$ cat config.mk
export PLATFORM = asap7
export DESIGN_NAME = uart_rx_param
export DESIGN_NICKNAME = d
export VERILOG_FILES = /design/src/rtl/uart_rx_param.sv
export SDC_FILE = /design/constraint.sdc
export NUM_CORES = 1
export LEC_CHECK = 0
export BUFFER_PORTS_ARGS = -buffer_cell BUFx2_ASAP7_75t_R
export CORE_MARGIN = 1
export CORE_UTILIZATION = 50
export CORNER = BC
export CTS_CLUSTER_DIAMETER = 30
export DETAILED_ROUTE_END_ITERATION = 12
export GPL_TIMING_DRIVEN = 0
export PLACE_DENSITY_LB_ADDON = 0.25
export REMOVE_ABC_BUFFERS = 1
export SETUP_SLACK_MARGIN = 40.0
export SLEW_MARGIN = 20
export SYNTH_ARGS = -nofsm -noshare
export SYNTH_HDL_FRONTEND = slang
export SYNTH_SLANG_ARGS = --single-unit
$ cat constraint.sdc
# times in ps, capacitances in fF
create_clock -name clk -period 404 [get_ports clk]
set_input_delay 60.6 -clock clk [delete_from_list [all_inputs] [get_ports clk]]
set_output_delay 60.6 -clock clk [all_outputs]
set_load 1 [all_outputs]
$ cat src/rtl/uart_rx_param.sv
// Oversampling UART receiver with run-time frame format (5..DATA_W data bits, none/odd/even parity, 1/2 stop bits).
// Latency: rx_valid rises 1 clk after the rx_tick that samples the middle of the last stop bit.
// Backpressure: the word is held on rx_valid until rx_ready; a new frame overwrites it and raises overrun_err.
//
// Ports:
//   clk, rst            system clock, synchronous active-high reset
//   rx_tick             one-clk strobe at OVERSAMPLE x baud
//   rx_in               asynchronous serial line, idle high
//   enable              receiver enable; low aborts any frame in progress
//   parity_type         00/11 none, 01 odd, 10 even
//   frame_length        data bits per frame, clamped to 5..DATA_W
//   stop_bit_type       0 one stop bit, 1 two stop bits
//   rx_data/rx_valid    held output word, right-justified
//   rx_ready            consumer accept
//   parity_err, frame_err, overrun_err   status of the held word
//   rx_busy             receiver is inside a frame
module uart_rx_param #(
  parameter int DATA_W     = 9,
  parameter int OVERSAMPLE = 16
) (
  input  logic              clk,
  input  logic              rst,
  input  logic              rx_tick,
  input  logic              rx_in,
  input  logic              enable,
  input  logic [1:0]        parity_type,
  input  logic [3:0]        frame_length,
  input  logic              stop_bit_type,
  output logic [DATA_W-1:0] rx_data,
  output logic              rx_valid,
  input  logic              rx_ready,
  output logic              parity_err,
  output logic              frame_err,
  output logic              overrun_err,
  output logic              rx_busy
);

  localparam int OS_W = $clog2(OVERSAMPLE);
  localparam logic [OS_W-1:0] OS_MID  = OS_W'(OVERSAMPLE / 2 - 1);
  localparam logic [OS_W-1:0] OS_LAST = OS_W'(OVERSAMPLE - 1);
  localparam logic [3:0]      MIN_LEN = 4'd5;
  localparam logic [3:0]      MAX_LEN = 4'(DATA_W);

  typedef enum logic [2:0] {IDLE, START, DATA, PARITY, STOP1, STOP2} state_t;

  state_t            state;
  logic [1:0]        sync_q;
  logic              line;
  logic [OS_W-1:0]   os_cnt;
  logic [3:0]        bit_cnt;
  logic [DATA_W-1:0] shift_word;
  logic              par_acc;
  logic              par_err_pend;
  logic              frame_err_pend;

  // frame format captured at start-bit detection
  logic [3:0]        len_q;
  logic              par_en_q;
  logic              par_odd_q;
  logic              two_stop_q;

  logic [3:0]        len_clamped;
  logic              last_sample;
  logic              commit;

  assign line        = sync_q[1];
  assign rx_busy     = (state != IDLE);
  assign last_sample = rx_tick && (os_cnt == OS_LAST);
  // The final stop sample completes the frame; a disabled receiver never commits.
  assign commit      = enable && last_sample &&
                       ((state == STOP1 && !two_stop_q) || state == STOP2);

  always_comb begin
    len_clamped = frame_length;
    if (frame_length < MIN_LEN)
      len_clamped = MIN_LEN;
    else if (frame_length > MAX_LEN)
      len_clamped = MAX_LEN;
  end

  always_ff @(posedge clk) begin
    if (rst) begin
      state          <= IDLE;
      sync_q         <= 2'b11;
      os_cnt         <= '0;
      bit_cnt        <= '0;
      shift_word     <= '0;
      par_acc        <= 1'b0;
      par_err_pend   <= 1'b0;
      frame_err_pend <= 1'b0;
      len_q          <= MIN_LEN;
      par_en_q       <= 1'b0;
      par_odd_q      <= 1'b0;
      two_stop_q     <= 1'b0;
      rx_data        <= '0;
      rx_valid       <= 1'b0;
      parity_err     <= 1'b0;
      frame_err      <= 1'b0;
      overrun_err    <= 1'b0;
    end else begin
      sync_q <= {sync_q[0], rx_in};

      // Output holding register. A commit wins over a same-clk accept.
      if (commit) begin
        rx_data     <= shift_word;
        rx_valid    <= 1'b1;
        parity_err  <= par_err_pend;
        frame_err   <= frame_err_pend | ~line;
        overrun_err <= rx_valid && !rx_ready;
      end else if (rx_valid && rx_ready) begin
        rx_valid    <= 1'b0;
        parity_err  <= 1'b0;
        frame_err   <= 1'b0;
        overrun_err <= 1'b0;
      end

      if (!enable) begin
        state <= IDLE;
      end else if (rx_tick) begin
        case (state)
          IDLE: begin
            if (!line) begin
              state      <= START;
              os_cnt     <= '0;
              len_q      <= len_clamped;
              par_en_q   <= (parity_type == 2'b01) || (parity_type == 2'b10);
              par_odd_q  <= (parity_type == 2'b01);
              two_stop_q <= stop_bit_type;
            end
          end
          START: begin
            if (os_cnt == OS_MID) begin
              // a start bit that is high again at mid-bit was a glitch
              if (!line) begin
                state          <= DATA;
                os_cnt         <= '0;
                bit_cnt        <= '0;
                shift_word     <= '0;
                par_acc        <= 1'b0;
                par_err_pend   <= 1'b0;
                frame_err_pend <= 1'b0;
              end else begin
                state <= IDLE;
              end
            end else begin
              os_cnt <= os_cnt + 1'b1;
            end
          end
          DATA: begin
            if (os_cnt == OS_LAST) begin
              os_cnt              <= '0;
              shift_word[bit_cnt] <= line;
              par_acc             <= par_acc ^ line;
              bit_cnt             <= bit_cnt + 4'd1;
              if (bit_cnt == len_q - 4'd1)
                state <= par_en_q ? PARITY : STOP1;
            end else begin
              os_cnt <= os_cnt + 1'b1;
            end
          end
          PARITY: begin
            if (os_cnt == OS_LAST) begin
              os_cnt <= '0;
              // par_acc ^ line is 1 when the total count of ones is odd
              par_err_pend <= par_odd_q ? ~(par_acc ^ line) : (par_acc ^ line);
              state        <= STOP1;
            end else begin
              os_cnt <= os_cnt + 1'b1;
            end
          end
          STOP1: begin
            if (os_cnt == OS_LAST) begin
              os_cnt <= '0;
              if (!line)
                frame_err_pend <= 1'b1;
              state <= two_stop_q ? STOP2 : IDLE;
            end else begin
              os_cnt <= os_cnt + 1'b1;
            end
          end
          STOP2: begin
            if (os_cnt == OS_LAST) begin
              os_cnt <= '0;
              state  <= IDLE;
            end else begin
              os_cnt <= os_cnt + 1'b1;
            end
          end
          default: state <= IDLE;
        endcase
      end
    end
  end

endmodule

# Yosys cells after proc, flatten, opt, wreduce, memory -nomap -nowiden
# Index checks and enable logic that the tools add are counted.
[op_classes]
add_sub_neg = 3
order_cmp = 4
eq_ne = 19
n_mux = 43
n_bitwise = 5
n_reduce_logical = 26
[ops]
columns = ["operator", "n"]
rows = [
  ["$mux W4", 8],
  ["$mux W3", 9],
  ["$mux W9", 3],
  ["$pmux W3 S6", 1],
  ["$pmux W9 S2", 1],
  ["$ne A2 B2 Y1 const B", 7],
  ["$mux W1", 13],
  ["$pmux W4 S3", 1],
  ["$reduce_and A6 Y1", 2],
  ["$bwmux W9", 1],
  ["$add A4 B1 Y4 const B", 2],
  ["$pmux W4 S2", 1],
  ["$reduce_and A8 Y1", 1],
  ["$reduce_bool A2 Y1", 4],
  ["$logic_and A1 B1 Y1", 7],
  ["$reduce_and A7 Y1", 1],
  ["$eq A3 B2 Y1 const B", 2],
  ["$eq A3 B3 Y1 const B", 2],
  ["$pmux W1 S2", 3],
  ["$reduce_bool A3 Y1", 2],
  ["$lt A4 B5 Y1 const B", 1],
  ["$demux W1 S4", 1],
  ["$eq A4 B3 Y1 const B", 1],
  ["$eq A4 B4 Y1", 1],
  ["other kinds (20)", 25],
]
[word_totals]
regBits = 45
word_cells = 117

# Depth between registers and ports, before layout
# Gate-level depths: netlist (run 1).
[depth]
word_depth = 7
mapped_depth = 8

# Least setup slack after synthesis (run 1)
# No wires, ideal clock.
[synth_timing]
path_type = "input to register"
from = "in rx_tick"
to = "reg par_err_pend"
setup_ps = 15.1
t_arrival_ps = 168.4
path_slack_ps = 220.6
cell_stages = 5
n_path_buf = 0
cell_sequence = "AND2x2 > AND2x2 > AND4x1 > AND5x1 > OA21x2"
[synth_between]
elab_chain_cells = 1
[synth_lines]
columns = ["item", "line", "text"]
rows = [
  ["from (decl)", "23", "input logic rx_tick,"],
  ["$reduce_and A6 Y1 (no source line)", "-", ""],
  ["to (signal assigned)", "165", "par_err_pend <= par_odd_q ? ~(par_acc ^ line) : (par_acc ^ line);"],
  ["to (decl)", "53", "logic par_err_pend;"],
]
# Every way passes these cells.
# A chain may end at the register's enable or synchronous reset.

# Worst setup path after layout (run 1)
[layout_timing]
from = "reg state[2]"
to = "reg shift_word[3]"
[layout_between]
elab_chain_cells = 3
[layout_lines]
columns = ["item", "line", "text"]
rows = [
  ["from (decl)", "46", "state_t state;"],
  ["from (signal assigned)", "156", "state <= par_en_q ? PARITY : STOP1;"],
  ["from (signal assigned)", "176", "state <= two_stop_q ? STOP2 : IDLE;"],
  ["$eq A3 B1 Y1 or $eq A3 B2 Y1 (tied branches)", "120", "case (state)"],
  ["$ne A2 B2 Y1 (no source line) or $reduce_bool A2 Y1 (tied branches)", "-", ""],
  ["$reduce_and A6 Y1 (no source line)", "-", ""],
  ["to (signal, indexed assignment)", "152", "shift_word[bit_cnt] <= line;"],
  ["to (decl)", "51", "logic [DATA_W-1:0] shift_word;"],
]
# Several ways; a longest one is shown, not always the timed one.

==> summary.md, run 1 <==
| Metric | Value |
|---|---|
| Nets | 332 |
| Pre-CTS setup slack | 128 ps |
| First-pass GRT wire length | 1.00 mm |
| TritonCTS clock tree | built |
| Final ANT Viol Nets | 0 |
| Skew final | 4.85 ps |
| Hold buffers post-CTS | 0 |
| Critical path's slowest cell | DFFHQNx1 |
| Synth top area share | 34.8% |
| CTS Buf Count | 5 |
| FF+latch count, synth | 45 |
| Area growth syn-to-layout | 7.46% |
| IO Port Bufs | 26 |
| Seq/Total Area, Yosys | between 30% and 40% |
| Synth cell types | 38 |
| Largest net degree at the start of global routing | 26 |
| Violation count after the first detailed-route iteration | 58 |
| Worst EP required | 432 ps |
| Drt wl/cell | 1.58 µm |
| Dominant synthesized flop cell | DFFHQNx1 |
| Final Setup Violations | 0 |
| Clock transition at path regs | 31 ps |
| Vias in the first global route | 2332 |
| Max Cap Viol | 0 |
| Clock Tree Root | BUFx2 |
| Gate Count Post-Synth | 303 |
| CORE AREA | 72.3 µm² |
| Slew at the pin closest to its max-slew limit | about 120 ps |
| Setup TNS | 0 ps |
| # clock sinks | 45 |
| Via/cell ratio | 6.68 |
| Vias | 2550 |
| Rel. slew slack | 64.0% |
| N_diodes | 0 |
| Total power draw | between 300 and 400 µW |
| Crit Path Category | reg2reg |
| Cell Pwr Density | 7530 nW/µm² |
| Skew-Pair Late Insertion Delay | 42 ps |
| Cell Area, Placed | 39.5 µm² |
| RePlAce Congestion | 0.516 |
| Setup ws final | between 150 and 200 ps |
| Final wirelength | 602 µm |
| Critical path, cell by cell | INVx1 -> OR3x1 -> OR4x2 -> OR4x1 -> AOI21x1 |
| Synth area leaders | DFFHQNx1, AO21x1, NAND2x1, OA211x2, AOI21x1 |
| Worst Hold Class | in2reg |
| Setup Fix Bufs, Post-CTS | 0 |
| Startpoint class of the critical path | register |
| Syn_area_per_cell | 0.124 µm² |
| Slowest stage delay, CP | 68 ps |
| FP Rows | 31 |
| Peak fanout along the critical path | 12 |
| CP delay by family, top | simple AND/OR/NAND/NOR gates |
| Router iterations before antenna repair | 2 |
| Final Hold Fails | 0 |
| Data arrival, critical path | 275 ps |
| CP Buf/Inv Count | 1 |
| # resized after CTS | 0 |
| GRT Total Usage | 6.62% |
| Die Wd | 10.7 µm |
| Critical Path Sink Type | register |
| # IOs | 27 |
| Outcome | completed |
| Die Area | 114 µm² |
| DRC | 0 |
| Finished Cell Area | 40.5 µm² |
| Synth async-reset ratio | 0% |
| Tcrit/Tclk final | between 60% and 70% |
| Worst VDD drop | 0.00236 V |
| Fmax | 4.05 GHz |
| Pins Over Slew Limit | 0 |
| Mapped Area | 37.7 µm² |
| RSZ-0062 raised after global routing | false |
| Area leader, netlist | DFFHQNx1 |
| Starting density of the core | 52.1% |
| Lkg Pwr | 0.0269 µW |
| Synth warn | 1 |
| Layout cell share with drive strength beyond 1 | 33.4% |
| Maximum root-to-sink buffer count | 2 |
| Clock period minus final worst setup slack | 247 ps |
| Final Hold Slack | about 30 ps |
| Remaining Overflow, GRT | 0 |
| Die H | 10.7 µm |
| DP HPWL | between 400 and 500 µm |
| H-Tree Level Count | 2 |
[per-stage QoR]
| stage | cells | util (%) |
|---|---|---|
| CTS | 382 | 56.0 |
| detailed placement | 374 | 54.7 |
| global route | 382 | 56.0 |
| global placement | 374 | 54.7 |
| finish | 382 | 56.0 |
| floorplan | 286 | - |
[per-layer routing]
| layer | wire (µm) | global-route usage, % | vias to the layer above |
|---|---|---|---|
| M1 | - | - | 1069 |
| M2 | 262 | 16.1 | 1354 |
| M3 | 274 | 12.2 | 115 |
| M4 | 53 | 2.42 | 12 |
| M5 | 12 | 1.61 | 0 |
| M6 | 0 | 0 | 0 |
| M7 | 0 | 0 | - |
[placed cells by master (no fill, tap or decap), types with 2 or more instances in the layout]
cell,instances
AO221x1,2
AND2x2,13
OR3x1,7
AND3x2,2
AOI21x1,16
XNOR2x2,3
OA22x2,2
AO21x1,34
AND4x1,5
AOI211x1,2
OA211x2,18
AND3x4,2
NAND2x1,31
NOR2x1,13
AND3x1,15
INVx1,29
OR4x1,8
DFFHQNx1,45
OR2x2,10
OA21x2,15
INVx3,2
BUFx2,31
[final cells by class]
type | instances | area, µm²
Clock buffer | 7 | 0.919
Clock inverter | 1 | 0.0729
Fill cell | 398 | 31.8
Inverter | 33 | 1.62
Multi-Input combinational cell | 208 | 21.1
Sequential cell | 45 | 13.1
Tap cell | 62 | 1.81
Timing Repair Buffer | 26 | 1.90
[flip-flops by register name, indices dropped and copies added (netlist names), 2 cells and up]
| register | count |
|---|---|
| bit_cnt | 4 |
| len_q | 4 |
| os_cnt | 4 |
| rx_data | 9 |
| shift_word | 9 |
| state | 3 |
| sync_q | 2 |
[worst paths after layout]
| path | start | end | slack (ps) | depth (start not counted) |
|---|---|---|---|---|
| max | state[2] | shift_word[3] | 157 | 5 |
| min | rx_in | sync_q[0] | 30 | 2 |
| max reg2reg | state[2] | shift_word[3] | 157 | 5 |
| min reg2reg | sync_q[0] | sync_q[1] | 32 | 1 |
[worst reg2reg max path, delay by kind of cell, from the launching register on]
| family | cells | stage delay [ps] |
|---|---|---|
| AOI/OAI and AO/OA | 1 | 10 |
| buffers and inverters | 1 | 29 |
| DFF | 1 | 68 |
| and+or+nand+nor | 3 | 129 |
[cells in the mapped netlist (2+ instances only)]
cell      instances
DFFHQNx1         45
AO21x1           34
NAND2x1          31
INVx1            29
OA211x2          18
AOI21x1          16
AND3x1           15
OA21x2           15
AND2x2           13
NOR2x1           13
OR2x2            10
BUFx6f            8
OR4x1             8
BUFx2             7
OR3x1             7
AND4x1            5
XNOR2x2           3
AND3x2            2
AND3x4            2
AO221x1           2
AOI211x1          2
OA22x2            2
[cells by family (layout without fill, tap and decap cells)]
group	after synthesis	count (layout)	share of synthesized area [%]
AND/OR/NAND/NOR	111	111	27.9
AO/OA/AOI/OAI	92	92	25.8
buffers and inverters	50	67	9.28
flip-flops	45	45	34.8
XOR/XNOR	5	5	2.17
[report_power, final]
part	switching (µW)	internal, µW
clock network	57.9	57.2
logic	11.1	9.17
registers	1.62	168
(Power assumes the default switching activity.)
==> run 2, diff against run 1 <==
--- a/config.mk
+++ b/config.mk
@@ -5,6 +5,7 @@
 export SDC_FILE = /design/constraint.sdc
 export NUM_CORES = 1
 export LEC_CHECK = 0
+export ABC_AREA = 1
 export BUFFER_PORTS_ARGS = -buffer_cell BUFx2_ASAP7_75t_R
 export CORE_MARGIN = 1
 export CORE_UTILIZATION = 50
==> constraint.sdc (replaced) <==
# times in ps, capacitances in fF
create_clock -name clk -period 200 [get_ports clk]
set_input_delay 30 -clock clk [delete_from_list [all_inputs] [get_ports clk]]
set_output_delay 30 -clock clk [all_outputs]
set_load 1 [all_outputs]
==> run 2 against run 1 <==
Effect of this change: combinational power grew 140%; highest routed layer unchanged; critical endpoint is now shift_word[6]; global-route usage grew 0.40 points; sequential share of layout area shrank 4.7 points.
==> summary.md, run 2 <==
| Metric | Value |
|---|---|
| Worst hold path startpoint | frame_length[0] |
| Largest net degree at the start of global routing | 23 |
| Sequential Area | 13.2 µm² |
| Area growth syn-to-layout | 19.5% |
| Starting density of the core | 52.1% |
| Die Wd | 10.9 µm |
| DP HPWL | 465 µm |
| Outcome | completed |
| RSZ-0062 raised after global routing | true |
| Peak fanout along the critical path | 6 |
| RePlAce Congestion | 0.528 |
| Compound-Gate Fraction of Synth Area | 25.8% |
| Worst Hold Class | in2reg |
| Router iterations before antenna repair | 2 |
| Dominant synthesized flop cell | DFFHQNx1 |
| # clock sinks | 45 |
| Simple-Gate Fraction of Synth Area | between 20 and 30% |
| Worst EP required | 229 ps |
| Max Cap Viol | 0 |
| Violation count after the first detailed-route iteration | 31 |
| Fmax | 5.31 GHz |
| Synth warn | 1 |
| Startpoint class of the critical path | register |
| TritonCTS clock tree | built |
| FF+latch count, synth | 45 |
| Multi-input logic area | 23.8 µm² |
| Clock period minus final worst setup slack | 188 ps |
| Final Hold Fails | 0 |
| Rel. slew slack | 68.0% |
| Crit Path Category | reg2reg |
| Synth area leaders | DFFHQNx1, OA21x2, NAND2x1, AOI21x1, NOR2x1 |
| Layout cell share with drive strength beyond 1 | 39.6% |
| Biggest regs | rx_data (9), shift_word (9) |
| GRT Total Usage | under 10% |
| Synth cell types | 31 |
| Hold depth | 2 |
| Worst VDD drop | 0.00377 V |
| Mapped Area | ~40 µm² |
| Clock Tree Root | BUFx2 |
| # IOs | 27 |
| Area leader, netlist | DFFHQNx1 |
| Fillcell total | 416 |
| Remaining Overflow, GRT | 0 |
| Worst r2r dst | shift_word[6] |
| Slew at the pin closest to its max-slew limit | roughly 100 ps |
| R2R setup slack | 12 ps |
| CTS Buf Count | 5 |
| Final Hold Slack | around 4.4 ps |
| Reg2Reg Depth | 8 |
| Most frequent cells after synthesis | INVx1, DFFHQNx1, NAND2x1 |
| IO Port Bufs | 26 |
| FP Rows | 32 |
| Cell Pwr Density | 12100 nW/µm² |
| Data arrival, critical path | 217 ps |
| Most frequent cells in the layout | INVx1, DFFHQNx1, OA21x2, NAND2x1, BUFx2 |
| Final wirelength | 672 µm |
| Lkg Pwr | 0.0351 µW |
| FF-to-FF Start | os_cnt[0] |
| Gate Count Post-Synth | 333 |
| Crit path launch | os_cnt[0] |
| Pins Over Slew Limit | 0 |
| Setup ws final | between 10 and 15 ps |
| Most frequent cell after synthesis | INVx1 |
| Maximum root-to-sink buffer count | 2 |
| Synth top area share | 32.9% |
| Final ANT Viol Nets | 0 |
| Die Area | 120 µm² |
| Pre-CTS setup slack | -53.6 ps |
| Drt wl/cell | 1.49 µm |
| Synth async-reset ratio | 0% |
| Post-layout util | around 62% |
| H-Tree Level Count | 2 |
| Seq/Total Area, Yosys | about a third |
| First-pass GRT wire length | 1.13 mm |
| Vias | 2781 |
| Post-synthesis adder-cell area fraction | 0% |
| DRC | 0 |
| Critical Path Sink Type | register |
| Skew final | 4.70 ps |
| Skew-Pair Late Insertion Delay | 42 ps |
| Largest family of logic cells by synthesized area | simple AND/OR/NAND/NOR gates |
| Clock transition at path regs | 32 ps |
| Nets | between 300 and 400 |
| Vias in the first global route | about 2600 |
| Min-Delay Endpoint | len_q[0] |
| Commonest non-fill, non-tap cell in the layout | INVx1 |
| Syn_area_per_cell | 0.120 µm² |
| CORE AREA | 76.5 µm² |
| Die H | 10.9 µm |
| Setup TNS | 0 ps |
| Via/cell ratio | 6.18 |
| Final Setup Violations | 0 |
| N_diodes | 0 |
| Tcrit/Tclk final | 94.2% |
| Xor/xnor share of the synthesized area | 2.81% |
==> run 2: cell types whose count changed after synthesis, sizes merged, moves of 7 or more <==
cell   before  now
OR2        10    3
OAI21       1   22
AOI21      16   24
OR4         9    1
OA211      18    1
NAND2      31   43
NOR2       13   33
AO21       35   13
INV        33   52
OA21       15   33
==> run 2: per-layer routing <==
metal  routed length, µm  share of wire, %  GRT usage, %
M7                     0                 0             0
M6                     0                 0             0
M5                    16               2.4          1.86
M4                    39               5.8          1.63
M3                   329                49          14.3
M2                   287                43          16.1
==> run 2: cell type report <==
type | instances | area share (%)
Tap cell | 64 | 3.92
Inverter | 52 | 5.35
Clock buffer | 6 | 1.25
Multi-Input combinational cell | 222 | 50.0
Clock inverter | 1 | 0.153
Sequential cell | 45 | 27.7
Timing Repair Buffer | 60 | 11.7
==> run 2: metrics by stage <==
stage	total power [µW]	instances	instance area, µm²
2_1_floorplan	386	319	38.8
6_report	575	450	47.7
4_1_cts	574	443	46.6
3_3_place_gp	400	409	42.5
3_5_place_dp	400	409	42.5
5_1_grt	588	450	47.7
==> run 2: how the worst max path moves through the flow <==
stage / endpoint / slack (ps) / cells after the start
2_1_floorplan: frame_err / -24 / 8
3_3_place_gp: frame_err / -51 / 8
3_5_place_dp: frame_err / -54 / 8
4_1_cts: shift_word[6] / 13 / 10
5_1_grt: shift_word[6] / 7 / 10
6_report: shift_word[6] / 12 / 8
==> run 2: kinds of logic (layout without fill, tap and decap cells) <==
group           Yosys count  after routing
xor+xnor                  7              7
simple gates            120            120
compound gates           95             95
flops                    45             45
buf+inv                  66            119
==> run 2: report_power, final <==
group          internal [µW]  leakage [µW]  switching [µW]
clock                   71.0      0.000495             112
sequential               340       0.00749            2.85
combinational           22.5        0.0272            27.1
==> run 2: worst max-delay path: stages (launching register included) <==
cell and delay, ps:
DFFHQNx2 50, NOR2x2 13, NAND2x2 16, NOR2x2 17, OA21x2 25, NAND2x2 14, BUFx6f 18, OAI21x1 8
AOI21x1 9
==> run 2: what timing repair did <==
action                     in CTS  in global routing
gates cloned                    1                  0
hold buffers                    1                  0
setup endpoints to repair      43                 44
setup buffers                  25                  7
resized for setup              29                 14
hold endpoints to repair        1                  0
pin swaps                      25                 15
==> run 3, diff against run 2 <==
==> constraint.sdc (replaced) <==
# times in ps, capacitances in fF
create_clock -name clk -period 190 [get_ports clk]
set_input_delay 28.5 -clock clk [delete_from_list [all_inputs] [get_ports clk]]
set_output_delay 28.5 -clock clk [all_outputs]
set_load 1 [all_outputs]
==> run 3 against run 2 <==
Effect of this change: global-route usage rose by 0.50 points; flip-flop and latch count is the same; register-to-register slack worse by 8 ps; final cell count is 3.8% higher; sequential power increased by 5%; critical path depth rose by 1; critical endpoint is now shift_word[5].
==> summary.md, run 3 (synthesis results as in run 2) <==
| Metric | Value |
|---|---|
| H-Tree Level Count | 2 |
| Max Cap Viol | 0 |
| Startpoint class of the critical path | register |
| Nets | 416 |
| N_diodes | 0 |
| Placed Cells | between 400 and 500 |
| Critical Path Sink Type | register |
| FF-to-FF Start | state[1] |
| Die Wd | about 11 µm |
| Final wirelength | 720 µm |
| Layout cell share with drive strength beyond 1 | 43.9% |
| Critical Path Most Common Cell | BUFx6f |
| Fillcell total | 424 |
| Vias in the first global route | approximately 2700 |
| Violation count after the first detailed-route iteration | 55 |
| # IOs | 27 |
| Cell Pwr Density | 12200 nW/µm² |
| Worst Hold Class | in2reg |
| Multi-input logic area | approximately 24 µm² |
| Worst VDD drop | 0.00381 V |
| Rel. slew slack | about two thirds |
| DRC | 0 |
| Lkg Pwr | 0.0385 µW |
| CORE AREA | between 70 and 80 µm² |
| Commonest non-fill, non-tap cell in the layout | INVx1 |
| Remaining Overflow, GRT | 0 |
| Final ANT Viol Nets | 0 |
| Maximum root-to-sink buffer count | 2 |
| Critical path's slowest cell | DFFHQNx2 |
| Sequential Area | 13.3 µm² |
| Biggest regs | rx_data (9), shift_word (9) |
| Vias | 2865 |
| Tcrit/Tclk final | 97.9% |
| Largest net degree at the start of global routing | 23 |
| IO Port Bufs | 26 |
| Die H | 10.9 µm |
| TritonCTS clock tree | built |
| Skew final | 4.08 ps |
| Area growth syn-to-layout | 24.9% |
| Clock transition at path regs | around 29 ps |
| Drt wl/cell | approximately 1.5 µm |
| GRT Total Usage | between 7 and 8% |
| Data arrival, critical path | 215 ps |
| Skew-Pair Late Insertion Delay | just over 40 ps |
| Post-layout util | 65.1% |
| Crit path launch | state[1] |
| Outcome | completed |
| Layout Cells excl Fill | ~470 |
| RSZ-0062 raised after global routing | true |
| Final Hold Fails | 0 |
| Worst hold path startpoint | frame_length[0] |
| Clock Tree Root | BUFx2 |
| Fmax | 5.38 GHz |
| Die Area | 120 µm² |
| Clock period minus final worst setup slack | between 150 and 200 ps |
| Critical path, cell by cell | BUFx6f -> INVx4 -> AND3x4 -> INVx6 -> OA21x2 -> NAND2x2 -> BUFx6f -> OAI21x1 -> AOI21x1 |
| RePlAce Congestion | about 0.53 |
| Most frequent cells in the layout | INVx1, NAND2x1, DFFHQNx1, BUFx3, OA21x2 |
| First-pass GRT wire length | 1.21 mm |
| Worst EP required | ~220 ps |
| # clock sinks | 45 |
| Slew at the pin closest to its max-slew limit | 101 ps |
| CTS Buf Count | 5 |
| DP HPWL | about 470 µm |
| Router iterations before antenna repair | 4 |
| Pins Over Slew Limit | 0 |
| Crit Path Category | reg2reg |
| CP Buf/Inv Count | 4 |
| Starting density of the core | around 52% |
| Final Setup Violations | 0 |
| Slowest stage delay, CP | 48 ps |
| FP Rows | 32 |
| Via/cell ratio | between 6 and 7 |
| CP delay by family, top | flip-flops |
| Peak fanout along the critical path | 6 |
run 3: final timing paths:
path,to,slack (ps),cells past startpoint
worst min-delay path,len_q[0],3,2
worst max register to register,shift_word[5],4,9
worst max-delay path,shift_word[5],4,9
worst min register to register,sync_q[1],34,1
run 3: where the power goes:
group	leakage, µW	switching [µW]	internal (µW)
clock network	0.000495	117	74.6
logic	0.0303	30.3	26.5
registers	0.00769	2.15	358
run 3: cell type report:
type                    count  area share, %
flip-flops and latches     45           26.6
well taps                  64           3.75
repair buffers             77           14.6
multi-input cells         222           48.3
inverters                  52           5.36
clock inverters             1          0.146
clock buffers               6           1.20
run 3: layer usage:
metal	vias to the layer above	global-route usage, %	wire length, µm
M7	-	0	0
M6	0	0	0
M5	3	2.04	17
M4	18	1.63	47
M3	124	15.4	358
M2	1516	17.3	296
M1	1204	-	-
run 3: through the flow:
step           setup TNS, ps  worst slack [ps]  hold slack, ps  cell area, µm²  power [µW]
3_5_place_dp           -1123             -63.6            31.4            42.5         421
4_1_cts                    0              4.48            2.49            48.5         608
5_1_grt               -0.525            -0.525           0.380            49.8         622
3_3_place_gp           -1083             -60.7            30.9            42.5         421
6_report                   0              3.99            2.83            49.8         608
2_1_floorplan           -316             -34.0            23.2            38.8         406
run 3: what timing repair did:
item	in CTS	in global routing
resized for setup	46	10
setup buffers	38	11
pin swaps	37	25
setup endpoints to repair	45	44
hold buffers	1	0
gates cloned	1	0
endpoints found under the hold margin	1	0
